**src/rtl/exe_issue_sched_if.sv**
```systemverilog
// Issue-queue <-> scheduler handshake: request, kill, per-unit active-low grants, stall.
interface exe_issue_sched_if;
  logic       issue_e_;
  logic [2:0] issue_unit;
  logic       issue_miss;
  logic       issue_alu_;
  logic       issue_div_;
  logic       issue_fpu_;
  logic       issue_fdiv_;
  logic       issue_csr_;
  logic       issue_mem_;
  logic       issue_invalid_;
  logic       issue_stall;

  modport master (
    output issue_e_, issue_unit, issue_miss,
    input  issue_alu_, issue_div_, issue_fpu_, issue_fdiv_, issue_csr_, issue_mem_,
    input  issue_invalid_, issue_stall
  );

  modport slave (
    input  issue_e_, issue_unit, issue_miss,
    output issue_alu_, issue_div_, issue_fpu_, issue_fdiv_, issue_csr_, issue_mem_,
    output issue_invalid_, issue_stall
  );
endinterface

```
**src/rtl/exe_issue_sched.sv**
```systemverilog
// Issue scheduler: decodes the target unit, grants only when the unit can accept,
// and tracks DIV/FDIV/CSR occupancy plus MEM in-flight credits.
module exe_issue_sched #(
  parameter  int MEM_OUTSTANDING = 4,
  localparam int MEM_CW          = $clog2(MEM_OUTSTANDING + 1)
) (
  input  logic                clk,
  input  logic                reset,
  exe_issue_sched_if.slave    iss,
  input  logic                div_done_,
  input  logic                fdiv_done_,
  input  logic                csr_done_,
  input  logic                mem_done_,
  output logic [3:0]          busy_vec,
  output logic [MEM_CW-1:0]   mem_cnt,
  output logic                sched_err
);

  typedef enum logic [2:0] {
    U_ALU  = 3'd0,
    U_DIV  = 3'd1,
    U_FPU  = 3'd2,
    U_FDIV = 3'd3,
    U_CSR  = 3'd4,
    U_MEM  = 3'd5
  } exe_unit_t;

  logic       div_busy, fdiv_busy, csr_busy;
  logic       mem_full, mem_empty;
  logic       req;
  logic [5:0] gnt;
  logic       invalid, stall;
  logic       mem_inc, mem_dec;
  logic       done_err;

  assign req       = !iss.issue_e_ && !iss.issue_miss;
  assign mem_full  = (mem_cnt == MEM_CW'(MEM_OUTSTANDING));
  assign mem_empty = (mem_cnt == '0);

  // Availability looks only at registered state so done pulses never reach grants
  // in the same cycle.
  always_comb begin
    gnt     = '0;
    invalid = 1'b0;
    stall   = 1'b0;
    if (reset) begin
      stall = 1'b1;
    end else if (req) begin
      unique case (iss.issue_unit)
        U_ALU:   if (!csr_busy) gnt[U_ALU] = 1'b1; else stall = 1'b1;
        U_FPU:   if (!csr_busy) gnt[U_FPU] = 1'b1; else stall = 1'b1;
        U_DIV:   if (!csr_busy && !div_busy) gnt[U_DIV] = 1'b1; else stall = 1'b1;
        U_FDIV:  if (!csr_busy && !fdiv_busy) gnt[U_FDIV] = 1'b1; else stall = 1'b1;
        U_MEM:   if (!csr_busy && !mem_full) gnt[U_MEM] = 1'b1; else stall = 1'b1;
        U_CSR:   if (!csr_busy && !div_busy && !fdiv_busy && mem_empty) gnt[U_CSR] = 1'b1;
                 else stall = 1'b1;
        default: invalid = 1'b1;
      endcase
    end
  end

  assign iss.issue_alu_     = ~gnt[U_ALU];
  assign iss.issue_div_     = ~gnt[U_DIV];
  assign iss.issue_fpu_     = ~gnt[U_FPU];
  assign iss.issue_fdiv_    = ~gnt[U_FDIV];
  assign iss.issue_csr_     = ~gnt[U_CSR];
  assign iss.issue_mem_     = ~gnt[U_MEM];
  assign iss.issue_invalid_ = ~invalid;
  assign iss.issue_stall    = stall;

  assign mem_inc = gnt[U_MEM];
  assign mem_dec = !mem_done_ && !mem_empty;

  // A grant is only possible on an idle unit, so a coinciding done is always an
  // idle-unit done and lands here too.
  assign done_err = (!div_done_  && !div_busy)  ||
                    (!fdiv_done_ && !fdiv_busy) ||
                    (!csr_done_  && !csr_busy)  ||
                    (!mem_done_  && mem_empty);

  always_ff @(posedge clk) begin
    if (reset) begin
      div_busy  <= 1'b0;
      fdiv_busy <= 1'b0;
      csr_busy  <= 1'b0;
      mem_cnt   <= '0;
      sched_err <= 1'b0;
    end else begin
      if (gnt[U_DIV])       div_busy  <= 1'b1;
      else if (!div_done_)  div_busy  <= 1'b0;
      if (gnt[U_FDIV])      fdiv_busy <= 1'b1;
      else if (!fdiv_done_) fdiv_busy <= 1'b0;
      if (gnt[U_CSR])       csr_busy  <= 1'b1;
      else if (!csr_done_)  csr_busy  <= 1'b0;
      if (mem_inc && !mem_dec)      mem_cnt <= mem_cnt + MEM_CW'(1);
      else if (!mem_inc && mem_dec) mem_cnt <= mem_cnt - MEM_CW'(1);
      if (done_err) sched_err <= 1'b1;
    end
  end

  assign busy_vec = {csr_busy, mem_full, fdiv_busy, div_busy};

endmodule

```
**src/flat_wrapper.sv**
```systemverilog
// flat-port wrapper written by rule: the top's interface ports become plain ports
module exe_issue_sched_flat 
#(
  parameter  int MEM_OUTSTANDING = 4,
  localparam int MEM_CW          = $clog2(MEM_OUTSTANDING + 1)
)
  (clk, reset, div_done_, fdiv_done_, csr_done_, mem_done_, busy_vec, mem_cnt, sched_err, iss_issue_e_, iss_issue_unit, iss_issue_miss, iss_issue_alu_, iss_issue_div_, iss_issue_fpu_, iss_issue_fdiv_, iss_issue_csr_, iss_issue_mem_, iss_issue_invalid_, iss_issue_stall);
  exe_issue_sched_if iss_i ();
  input  logic clk;
  input  logic reset;
  input  logic div_done_;
  input  logic fdiv_done_;
  input  logic csr_done_;
  input  logic mem_done_;
  output logic [3:0] busy_vec;
  output logic [MEM_CW-1:0] mem_cnt;
  output logic sched_err;
  input wire logic [$bits(iss_i.issue_e_)-1:0] iss_issue_e_;
  input wire logic [$bits(iss_i.issue_unit)-1:0] iss_issue_unit;
  input wire logic [$bits(iss_i.issue_miss)-1:0] iss_issue_miss;
  output wire logic [$bits(iss_i.issue_alu_)-1:0] iss_issue_alu_;
  output wire logic [$bits(iss_i.issue_div_)-1:0] iss_issue_div_;
  output wire logic [$bits(iss_i.issue_fpu_)-1:0] iss_issue_fpu_;
  output wire logic [$bits(iss_i.issue_fdiv_)-1:0] iss_issue_fdiv_;
  output wire logic [$bits(iss_i.issue_csr_)-1:0] iss_issue_csr_;
  output wire logic [$bits(iss_i.issue_mem_)-1:0] iss_issue_mem_;
  output wire logic [$bits(iss_i.issue_invalid_)-1:0] iss_issue_invalid_;
  output wire logic [$bits(iss_i.issue_stall)-1:0] iss_issue_stall;
  assign iss_i.issue_e_ = iss_issue_e_;
  assign iss_i.issue_unit = iss_issue_unit;
  assign iss_i.issue_miss = iss_issue_miss;
  assign iss_issue_alu_ = iss_i.issue_alu_;
  assign iss_issue_div_ = iss_i.issue_div_;
  assign iss_issue_fpu_ = iss_i.issue_fpu_;
  assign iss_issue_fdiv_ = iss_i.issue_fdiv_;
  assign iss_issue_csr_ = iss_i.issue_csr_;
  assign iss_issue_mem_ = iss_i.issue_mem_;
  assign iss_issue_invalid_ = iss_i.issue_invalid_;
  assign iss_issue_stall = iss_i.issue_stall;
  exe_issue_sched #(.MEM_OUTSTANDING(MEM_OUTSTANDING)) u_core (.clk(clk), .reset(reset), .iss(iss_i), .div_done_(div_done_), .fdiv_done_(fdiv_done_), .csr_done_(csr_done_), .mem_done_(mem_done_), .busy_vec(busy_vec), .mem_cnt(mem_cnt), .sched_err(sched_err));
endmodule
```
**config.mk**
```make
export PLATFORM = asap7
export DESIGN_NAME = exe_issue_sched_flat
export DESIGN_NICKNAME = d
export VERILOG_FILES = /design/src/rtl/exe_issue_sched_if.sv /design/src/rtl/exe_issue_sched.sv /design/src/flat_wrapper.sv
export SDC_FILE = /design/constraint.sdc
export NUM_CORES = 1
export LEC_CHECK = 0
export BUFFER_PORTS_ARGS = -buffer_cell BUFx4_ASAP7_75t_R
export CAP_MARGIN = 15
export CORE_UTILIZATION = 45
export CORNER = BC
export CTS_BUF_LIST = BUFx8_ASAP7_75t_R
export CTS_CLUSTER_SIZE = 12
export DETAILED_ROUTE_END_ITERATION = 16
export GPL_TIMING_DRIVEN = 0
export PLACE_DENSITY_LB_ADDON = 0.3
export RECOVER_POWER = 100
export SETUP_SLACK_MARGIN = 30.0
export SLEW_MARGIN = 20
export SYNTH_ARGS = -nofsm -noshare
export SYNTH_HDL_FRONTEND = slang
export SYNTH_SLANG_ARGS = --single-unit
```
**constraint.sdc**
```tcl
# times in ps, capacitances in fF
create_clock -name clk -period 167 [get_ports clk]
set_input_delay 33.4 -clock clk [delete_from_list [all_inputs] [get_ports clk]]
set_output_delay 33.4 -clock clk [all_outputs]
set_load 2 [all_outputs]
```
# Yosys cells after proc, flatten, opt, wreduce, memory -nomap -nowiden
# Cells that the tools add are included.
[op_classes] shifts=0 eq_ne=9 magnitude_cmp=0 bitwise=7 multipliers=0 reduce_logical=34 div_mod_pow=0 n_mux=32 add_sub_neg=2
[op_table] cell="$mux W1" count=27
[op_table] cell="$logic_and A1 B1 Y1" count=13
[op_table] cell="$logic_not A1 Y1" count=13
[op_table] cell="$mux W6" count=2
[op_table] cell="$eq A3 B3 Y1 const B" count=3
[op_table] cell="$not A1 Y1" count=7
[op_table] cell="$eq A3 B2 Y1 const B" count=2
[op_table] cell="$logic_not A3 Y1" count=2
[op_table] cell="$mux W3" count=2
[op_table] cell="$ne A2 B1 Y1 const B" count=3
[op_table] cell="$reduce_or A6 Y1" count=1
[op_table] cell="$pmux W1 S5" count=1
[op_table] cell="$add A3 B1 Y3 const B" count=1
[op_table] cell="$eq A3 B1 Y1 const B" count=1
[op_table] cell="$logic_or A1 B1 Y1" count=3
[op_table] cell="$sub A3 B1 Y3 const B" count=1
[op_table] cell="$reduce_bool A2 Y1" count=1
[op_table] cell="$reduce_or A2 Y1" count=1
[totals] mem_bits_rw=0 mem_bits_ro=0 inputBits=11 register_bits=7 wordCells=89 memories=0 latch_bits=0 output_inout_bits=16

# Logic depth before layout (Yosys ltp)
# Gate-level depths: netlist of the first run.
[depth] ltp_word=12 mapped_depth=6 ltp_nobuf=5

# Worst setup path before layout of the first run
# Ideal clock, no wire load.
[synth_path] kind="register -> output" startpoint="register u_core.mem_cnt[0]" endpoint="output iss_issue_stall" required_time_ps=133.6 path_slack_ps=-5.1 stages_incl_launch_ff=6 t_arrival_ps=138.7 path_buffers=0 cell_sequence="DFFHQNx1 -> AND3x1 -> NAND2x1 -> AO32x1 -> AO21x1 -> AO21x1"
[synth_between] elab_chain_len=7 word_cells_on_any_way=10 classes_between="1 x eq/ne; 5 x mux; 4 x reduce/logical"
[synth_lines] element="start: declaration" line_no="exe_issue_sched.sv:15" text="output logic [MEM_CW-1:0] mem_cnt,"
[synth_lines] element="start signal: assignment" line_no="exe_issue_sched.sv:95" text="if (mem_inc && !mem_dec) mem_cnt <= mem_cnt + MEM_CW'(1);"
[synth_lines] element="start signal: assignment" line_no="exe_issue_sched.sv:96" text="else if (!mem_inc && mem_dec) mem_cnt <= mem_cnt - MEM_CW'(1);"
[synth_lines] element="$eq A3 B3 Y1" line_no="exe_issue_sched.sv:37" text="assign mem_full = (mem_cnt == MEM_CW'(MEM_OUTSTANDING));"
[synth_lines] element="$logic_not A1 Y1" line_no="exe_issue_sched.sv:54" text="U_MEM: if (!csr_busy && !mem_full) gnt[U_MEM] = 1'b1; else stall = 1'b1;"
[synth_lines] element="$logic_and A1 B1 Y1" line_no="exe_issue_sched.sv:54"
[synth_lines] element="$mux W1" line_no="exe_issue_sched.sv:54"
[synth_lines] element="$pmux W1 S5 *" line_no="exe_issue_sched.sv:49" text="unique case (iss.issue_unit)"
[synth_lines] element="$mux W1 *" line_no="exe_issue_sched.sv:48" text="end else if (req) begin"
[synth_lines] element="$mux W1 *" line_no="exe_issue_sched.sv:46" text="if (reset) begin"
[synth_lines] element="end: declaration" line_no="flat_wrapper.sv:28" text="output wire logic [$bits(iss_i.issue_stall)-1:0] iss_issue_stall;"
# Mark *: on every way between the ends. The rest lies on a longest branch, timed or not.

# Worst setup path after layout of the first run
[layout_path] startpoint="register u_core.mem_cnt[0]" endpoint="output iss_issue_stall"
[layout_between] elab_chain_len=7 word_cells_on_any_way=10 classes_between="1 x eq/ne; 5 x mux; 4 x reduce/logical"
[layout_lines] element="$eq A3 B3 Y1" line_no="exe_issue_sched.sv:37"
[layout_lines] element="via u_core.mem_full" line_no="exe_issue_sched.sv:29" text="logic mem_full, mem_empty;"
[layout_lines] element="$logic_not A1 Y1" line_no="exe_issue_sched.sv:54"
[layout_lines] element="$logic_and A1 B1 Y1" line_no="exe_issue_sched.sv:54"
[layout_lines] element="$mux W1" line_no="exe_issue_sched.sv:54"
[layout_lines] element="$pmux W1 S5" line_no="exe_issue_sched.sv:49"
[layout_lines] element="$mux W1" line_no="exe_issue_sched.sv:48"
[layout_lines] element="$mux W1" line_no="exe_issue_sched.sv:46"
# The timed path passes the listed nets, and every way through them passes these cells.

==> results by group, run 1 <==
Setup path
  • Most frequent CP cell: AO21x1
  • Startpoint types: register
  • CP max-delay cell: DFFHQNx2
  • Crit. End Element: output port
  • Critical path class: register to output port
  • Critical path fanouts, max: 3
  • Cells along the critical path: BUFx3, AND3x1, BUFx3, AO21x1, AO21x1, AO21x1, BUFx4f
  • CP top delay family: buffers and inverters
  • CP bufs+invs: 3
  • Worst Path Arrival: 186 ps
  • Slowest cell delay on critical path: 42 ps
  • Crit path required time: 134 ps

STA
  • Fmax: 4559 MHz
  • Fin crit share: 1.314
  • Min Hold Slack: 8.482 ps
  • Setup Skew: 1.002 ps
  • RSZ-0062 raised after global routing: true
  • Setup violators final: 13
  • Worst rel slew slack: 0.8981
  • Final Max Slew Viols: 0
  • Min Tclk post-route: 219.4 ps
  • Final Hold Fails: 0
  • Worst-Margin Slew: 32.62 ps
  • PnR worst setup slack: -52.37 ps

Layout
  • Filler cells: 47
  • Nets: 137
  • Ant. Diodes: 0
  • Layout Cells excl Fill: 155
  • Post-route cell area: 15.95 um2
  • Ratio of cells with drive above 1 in the final layout: 0.6240
  • Core Util, Final: 0.9350
  • Area delta synth->final: 95.02%

Clock network
  • Root Buffer Master: BUFx8
  • Clock Tree Buf Depth: 2
  • Skew-Pair Late Insertion Delay: 32 ps
  • Clk sinks: 7
  • Clock transition at path regs: 8 ps
  • H-tree depth: 1
  • CTS Buf Count: 3
  • CTS tree: done

Power
  • Pwr dens: 16750 mW/mm2
  • Cell Int Power: 0.2004 mW
  • Sw frac: 0.2497
  • Power share of the sequential group: 0.261
  • Clock share of power: 0.425
  • Psw: 0.06669 mW
  • Combinational Power Share: 0.314
  • VDD IR max: 6.372 mV
  • Leakage: 15.04 nW

GRT
  • Pin count of the biggest net entering global routing: 8
  • Total gr overflow: 0
  • Vias in the first global route: 892
  • Total track usage: 0.08093
  • Global-route wire length before repair: 374 um

Route
  • Post-Route WL: 314 um
  • TritonRoute pass-1 iters: 4
  • Drt initial violations: 13
  • DR vias: 934
  • Post-route ant nets: 0
  • Vias per cell: 6.026
  • Drt wl/cell: 2.026 um
  • Detailed-route DRC error count: 0

Placement
  • Placed Cells: 131
  • Dpl hpwl: 159.8 um
  • Port Buf Inserts: 25
  • Final GP Congestion: 0.4741
  • Setup WS pre-CTS: -22.65 ps
  • Placed inst area: 11.71 um2

Worst hold path
  • Hold Crit Class: primary input to register

Synth
  • Post-synthesis sequential area ratio: 0.2496
  • Cells after Synth: 76
  • Synth Register Bits: 7
  • Synth cell types: 24
  • Syn avg cell area: 0.1076 um2
  • Net Count, Synth: 87
  • Synthesis Warnings: 1
  • Synthesized cell area: 8.179 um2

Floorplanning
  • Row count: 15
  • Die area: 39.23 um2
  • IO Count: 27
  • Chip width: 6.263 um
  • Core area: 17.06 um2
  • Initial Utilization: 0.4795
  • Die height: 6.263 um

Flow run
  • Max Cap Viol: 0

Status
  • Failing checks: negative setup slack
  • Status: finished with violations
path summary, 6_finish.rpt:
path	from	to	slack (ps)	cells past startpoint
worst min register to register	u_core.csr_busy$_SDFFE_PP0P_	u_core.csr_busy$_SDFFE_PP0P_	57	2
worst max-delay path	u_core.mem_cnt[0]$_SDFFE_PP0P_	iss_issue_stall	-52	7
worst min-delay path	reset	u_core.fdiv_busy$_SDFFE_PP0P_	8	2
worst max register to register	u_core.csr_busy$_SDFFE_PP0P_	u_core.mem_cnt[1]$_SDFFE_PP0P_	-26	9
area by class of cell:
type	instances	area (um2)	area share
timing repair buffer	45	5.613	0.3519
sequential	7	2.056	0.1289
buffer	6	0.7582	0.04753
clock inverter	1	0.05832	0.003656
multi-input combinational	48	5.190	0.3254
clock buffer	3	0.5249	0.03291
tap	30	0.8748	0.05484
inverter	15	0.8748	0.05484
metal layers:
layer	GRT usage	wire [um]	vias to the layer above	part of all wire
M7	0	0	-	0
M6	0	0	0	0
M5	0.04751	16	0	0.051
M4	0.01506	30	19	0.096
M3	0.1730	169	86	0.54
M2	0.1575	97	477	0.31
M1	-	-	352	-
cell usage in the layout, fill, tap and decap left out, types with 2 or more instances in the layout:
cell type / instances
OR4x2: 2
OA21x2: 3
XNOR2x2: 2
BUFx8: 3
BUFx4f: 8
INVx5: 2
OA211x2: 2
AND3x1: 5
NAND2x1: 3
DFFHQNx1: 6
BUFx6f: 21
OR4x1: 3
INVx1: 8
OR3x1: 5
AO21x1: 6
AND2x2: 2
BUFx3: 13
NOR2x1: 5
INVx2: 5
BUFx12f: 2
BUFx4: 7
registers in the layout, indices dropped and copies added (netlist names):
signal / count
u_core.mem_cnt: 3
u_core.fdiv_busy: 1
u_core.csr_busy: 1
u_core.sched_err: 1
u_core.div_busy: 1
power groups by stage:
stage                     clock network (mW)  registers (mW)  logic, mW
after global routing                   0.116          0.0698     0.0855
final                                  0.114          0.0697     0.0839
after floorplan                            0          0.0717     0.0319
after global placement                     0          0.0722     0.0508
after CTS                              0.113          0.0696     0.0696
after detailed placement                   0          0.0722     0.0515
what timing repair did:
item / in CTS / in global routing
gates cloned: 0 / 0
gates resized for setup: 49 / 14
hold buffers: 0 / 0
endpoints found under the hold margin: 0 / 0
pin swaps: 17 / 11
setup buffers: 14 / 6
endpoints found under the setup margin: 21 / 20
through the flow:
stage / power [mW] / TNS, ps
final: 0.2671 / -361.4
after floorplan: 0.1036 / -2.360
after global placement: 0.1230 / -101.7
after global routing: 0.2711 / -404.4
after CTS: 0.2518 / -264.7
after detailed placement: 0.1236 / -103.1
synthesized netlist by cell type:
| master | n | area share |
|---|---|---|
| OA211x2 | 2 | 0.029 |
| DFFHQNx1 | 7 | 0.25 |
| OA21x2 | 3 | 0.037 |
| AO21x1 | 6 | 0.064 |
| NOR2x1 | 5 | 0.053 |
| NAND2x1 | 4 | 0.043 |
| XNOR2x2 | 2 | 0.039 |
| AOI21x1 | 1 | 0.014 |
| AO32x1 | 1 | 0.014 |
| AO221x1 | 1 | 0.018 |
| BUFx6f | 1 | 0.018 |
| OR5x1 | 1 | 0.014 |
| OA31x2 | 1 | 0.027 |
| BUFx2 | 5 | 0.045 |
| OR4x2 | 2 | 0.029 |
| INVx2 | 1 | 0.0071 |
| NOR3x1 | 1 | 0.020 |
| OR3x1 | 5 | 0.053 |
| AND2x2 | 2 | 0.021 |
| OAI21x1 | 1 | 0.014 |
| OR2x4 | 1 | 0.014 |
| INVx1 | 14 | 0.075 |
| AND3x1 | 6 | 0.064 |
| OR4x1 | 3 | 0.037 |
cells by family (layout without fill, tap and decap cells):
logic type,Yosys count,count (layout),synth area share
simple gates,30,30,0.3494
xor+xnor,2,2,0.03922
flops,7,7,0.2496
buf+inv,21,70,0.1444
compound gates,16,16,0.2175
worst register-to-register path: stages (launching register included):
cell and delay, ps:
DFFHQNx1 46, INVx2 11, BUFx6f 15, OR3x1 25
NOR3x1 14, BUFx3 14, BUFx3 12, BUFx6f 11
OA211x2 19, OA31x2 19
No activity file was read; power rests on OpenSTA's default activity.
==> inputs of run 2 (changes only) <==
Settings changed: CORE_UTILIZATION 45 to 35, SKIP_LAST_GASP set to 1.
==> run 2 against run 1 <==
The run still ends with negative setup slack unresolved. Critical endpoint unchanged. Die area grew 19%. Worst hold slack improved by 0.30 ps. Sequential power barely moved. Global-route usage is 1.8 points lower. Register-to-register slack improved by 20 ps. Critical path type unchanged.
==> results by group, run 2 (synthesis gave the netlist of run 1 again) <==
STA
  • Setup Skew: 0.6252 ps (was 1.002 ps)
  • Worst rel slew slack: 0.8915 (was 0.8981)
  • PnR worst setup slack: -45.17 ps (was -52.37 ps)
  • Fin crit share: 1.271 (was 1.314)
  • Final Max Slew Viols: 0 (unchanged)
  • Setup violators final: 11 (was 13)
  • Worst-Margin Slew: 34.73 ps (was 32.62 ps)
  • RSZ-0062 raised after global routing: true (unchanged)
  • Min Hold Slack: 8.782 ps (was 8.482 ps)
  • Setup tns final: -263.8 ps (was -361.4 ps)
  • Min Tclk post-route: 212.2 ps (was 219.4 ps)
  • Fmax: 4713 MHz (was 4559 MHz)
  • Final Hold Fails: 0 (unchanged)

Clock network
  • Clock transition at path regs: 8 ps (about the same)
  • Clock Tree Buf Depth: 2 (unchanged)
  • Skew-Pair Late Insertion Delay: 32 ps (about the same)
  • CTS tree: done (unchanged)
  • H-tree depth: 1 (unchanged)
  • Hold Buf Count CTS: 0 (unchanged)
  • CTS Buf Count: 3 (unchanged)
  • Root Buffer Master: BUFx8 (unchanged)
  • Clk sinks: 7 (unchanged)

Placement
  • Placed inst area: 11.82 um2 (was 11.71 um2)
  • Final GP Congestion: 0.4885 (was 0.4741)
  • Dpl hpwl: 149.9 um (was 159.8 um)
  • Port Buf Inserts: 25 (unchanged)
  • Setup WS pre-CTS: -23.73 ps (was -22.65 ps)

Setup path
  • Critical path fanouts, max: 5 (was 3)
  • R2R Path End: u_core.mem_cnt[2]$_SDFFE_PP0P_ (was u_core.mem_cnt[1]$_SDFFE_PP0P_)
  • Worst Path Arrival: 179 ps (was 186 ps)
  • Critical path class: register to output port (unchanged)
  • Crit. End Element: output port (unchanged)
  • Crit path launch: u_core.div_busy$_SDFFE_PP0P_ (was u_core.mem_cnt[0]$_SDFFE_PP0P_)
  • R2R setup slack: -6 ps (was -26 ps)
  • RR Startpoint: u_core.csr_busy$_SDFFE_PP0P_ (unchanged)
  • Startpoint types: register (unchanged)
  • Critical Path End: iss_issue_stall (unchanged)
  • R2R cell count: 6 (was 9)
  • Crit path required time: 134 ps (about the same)

Layout
  • Largest Register: u_core.mem_cnt (unchanged)
  • Post-route cell area: 15.09 um2 (was 15.95 um2)
  • Max reg flops: 3 (unchanged)
  • Ant. Diodes: 0 (unchanged)
  • Filler cells: 135 (was 47)
  • Commonest non-fill, non-tap cells in the layout: BUFx3 (15), BUFx6f (12), INVx1 (10), BUFx4 (10), BUFx4f (7) (was BUFx6f (21), BUFx3 (13), INVx1 (8), BUFx4f (8), BUFx4 (7))
  • Area delta synth->final: 84.50% (was 95.02%)
  • Ratio of cells with drive above 1 in the final layout: 0.6016 (was 0.6240)
  • Most common cell after layout, fill and taps aside: BUFx3 (was BUFx6f)
  • Nets: 135 (was 137)

Route
  • Post-route ant nets: 0 (unchanged)
  • Drt initial violations: 39 (was 13)
  • DR vias: 837 (was 934)
  • Detailed-route DRC error count: 0 (unchanged)
  • TritonRoute pass-1 iters: 3 (was 4)
  • Vias per cell: 5.331 (was 6.026)
  • Drt wl/cell: 1.471 um (was 2.026 um)
  • Post-Route WL: 231 um (was 314 um)

GRT
  • Pin count of the biggest net entering global routing: 8 (unchanged)
  • Vias in the first global route: 842 (was 892)
  • Total gr overflow: 0 (unchanged)
  • Global-route wire length before repair: 351 um (was 374 um)
  • Total track usage: 0.06263 (was 0.08093)

Power
  • Clock share of power: 0.438 (was 0.425)
  • Pwr dens: 17260 mW/mm2 (was 16750 mW/mm2)
  • Sw frac: 0.2460 (was 0.2497)
  • Psw: 0.06406 mW (was 0.06669 mW)
  • VDD IR max: 5.414 mV (was 6.372 mV)
  • Cell Int Power: 0.1964 mW (was 0.2004 mW)
  • Combinational Power Share: 0.294 (was 0.314)
  • Leakage: 13.36 nW (was 15.04 nW)
  • Power share of the sequential group: 0.268 (was 0.261)

Worst hold path
  • Hold Crit Class: primary input to register (unchanged)

Floorplanning
  • Row count: 17 (was 15)
  • Die height: 6.834 um (was 6.263 um)
  • IO Count: 27 (unchanged)
  • Chip width: 6.834 um (was 6.263 um)
  • Core area: 22.06 um2 (was 17.06 um2)
  • Initial Utilization: 0.3708 (was 0.4795)
  • Die area: 46.70 um2 (was 39.23 um2)

Status
  • Failing checks: negative setup slack (unchanged)
  • Status: finished with violations (unchanged)

Flow run
  • Max Cap Viol: 0 (unchanged)
-- run 2: cell types whose count changed in the layout (fill, tap and decap cells not counted), sizes merged --
cell / previous run / this run
BUF: 54 / 52
-- run 2: power by group through the flow --
stage          sequential [mW]  combinational [mW]  clock (mW)
5_1_grt                 0.0698              0.0790       0.119
4_1_cts                 0.0698              0.0665       0.114
6_report                0.0697              0.0767       0.114
2_1_floorplan           0.0717              0.0319           0
3_5_place_dp            0.0722              0.0511           0
3_3_place_gp            0.0722              0.0508           0
-- run 2: final cells by class --
class / instances / area (um2) / area share
Clock inverter: 1 / 0.05832 / 0.003865
Buffer: 6 / 0.6269 / 0.04155
Inverter: 15 / 0.8165 / 0.05411
Tap cell: 34 / 0.9914 / 0.06570
Multi-Input combinational cell: 48 / 5.190 / 0.3440
Clock buffer: 3 / 0.5249 / 0.03478
Timing Repair Buffer: 43 / 4.826 / 0.3198
Sequential cell: 7 / 2.056 / 0.1362
-- run 2: metrics by stage --
step                std cells  power (mW)  utilization
finish                    157      0.2604       0.6841
global route              157      0.2676       0.6841
CTS                       148      0.2504       0.6332
detailed placement        135      0.1233       0.5360
global placement          135      0.1229       0.5360
floorplan                  76      0.1036            -
-- run 2: what timing repair did --
action,4_1_cts,5_1_grt
gates resized for setup,31,16
setup buffers,9,9
endpoints found under the hold margin,0,0
pin swaps,13,10
endpoints found under the setup margin,21,20
-- run 2: worst max-delay path: stages, from the launching register on --
cell	delay, ps
DFFHQNx1	48
AND3x1	23
NAND2x1	9
AO32x1	22
AO21x1	16
AO21x1	15
BUFx4f	14
-- run 2: per-layer routing --
metal / global-route usage / up-vias / part of all wire / routed length (um)
M7: 0 / - / 0 / 0
M6: 0 / 0 / 0 / 0
M5: 0.02537 / 0 / 0.061 / 14
M4: 0.03337 / 13 / 0.091 / 21
M3: 0.1307 / 36 / 0.51 / 117
M2: 0.1162 / 440 / 0.33 / 77
M1: - / 348 / - / -
-- run 2: worst min-delay path by stage --
stage	depth (start not counted)	endpoint	slack [ps]	startpoint
6_report	2	u_core.fdiv_busy$_SDFFE_PP0P_	9	reset
3_5_place_dp	2	u_core.fdiv_busy$_SDFFE_PP0P_	42	reset
2_1_floorplan	2	u_core.fdiv_busy$_SDFFE_PP0P_	36	fdiv_done_
3_3_place_gp	2	u_core.fdiv_busy$_SDFFE_PP0P_	42	reset
4_1_cts	2	u_core.fdiv_busy$_SDFFE_PP0P_	9	reset
5_1_grt	2	u_core.fdiv_busy$_SDFFE_PP0P_	8	reset
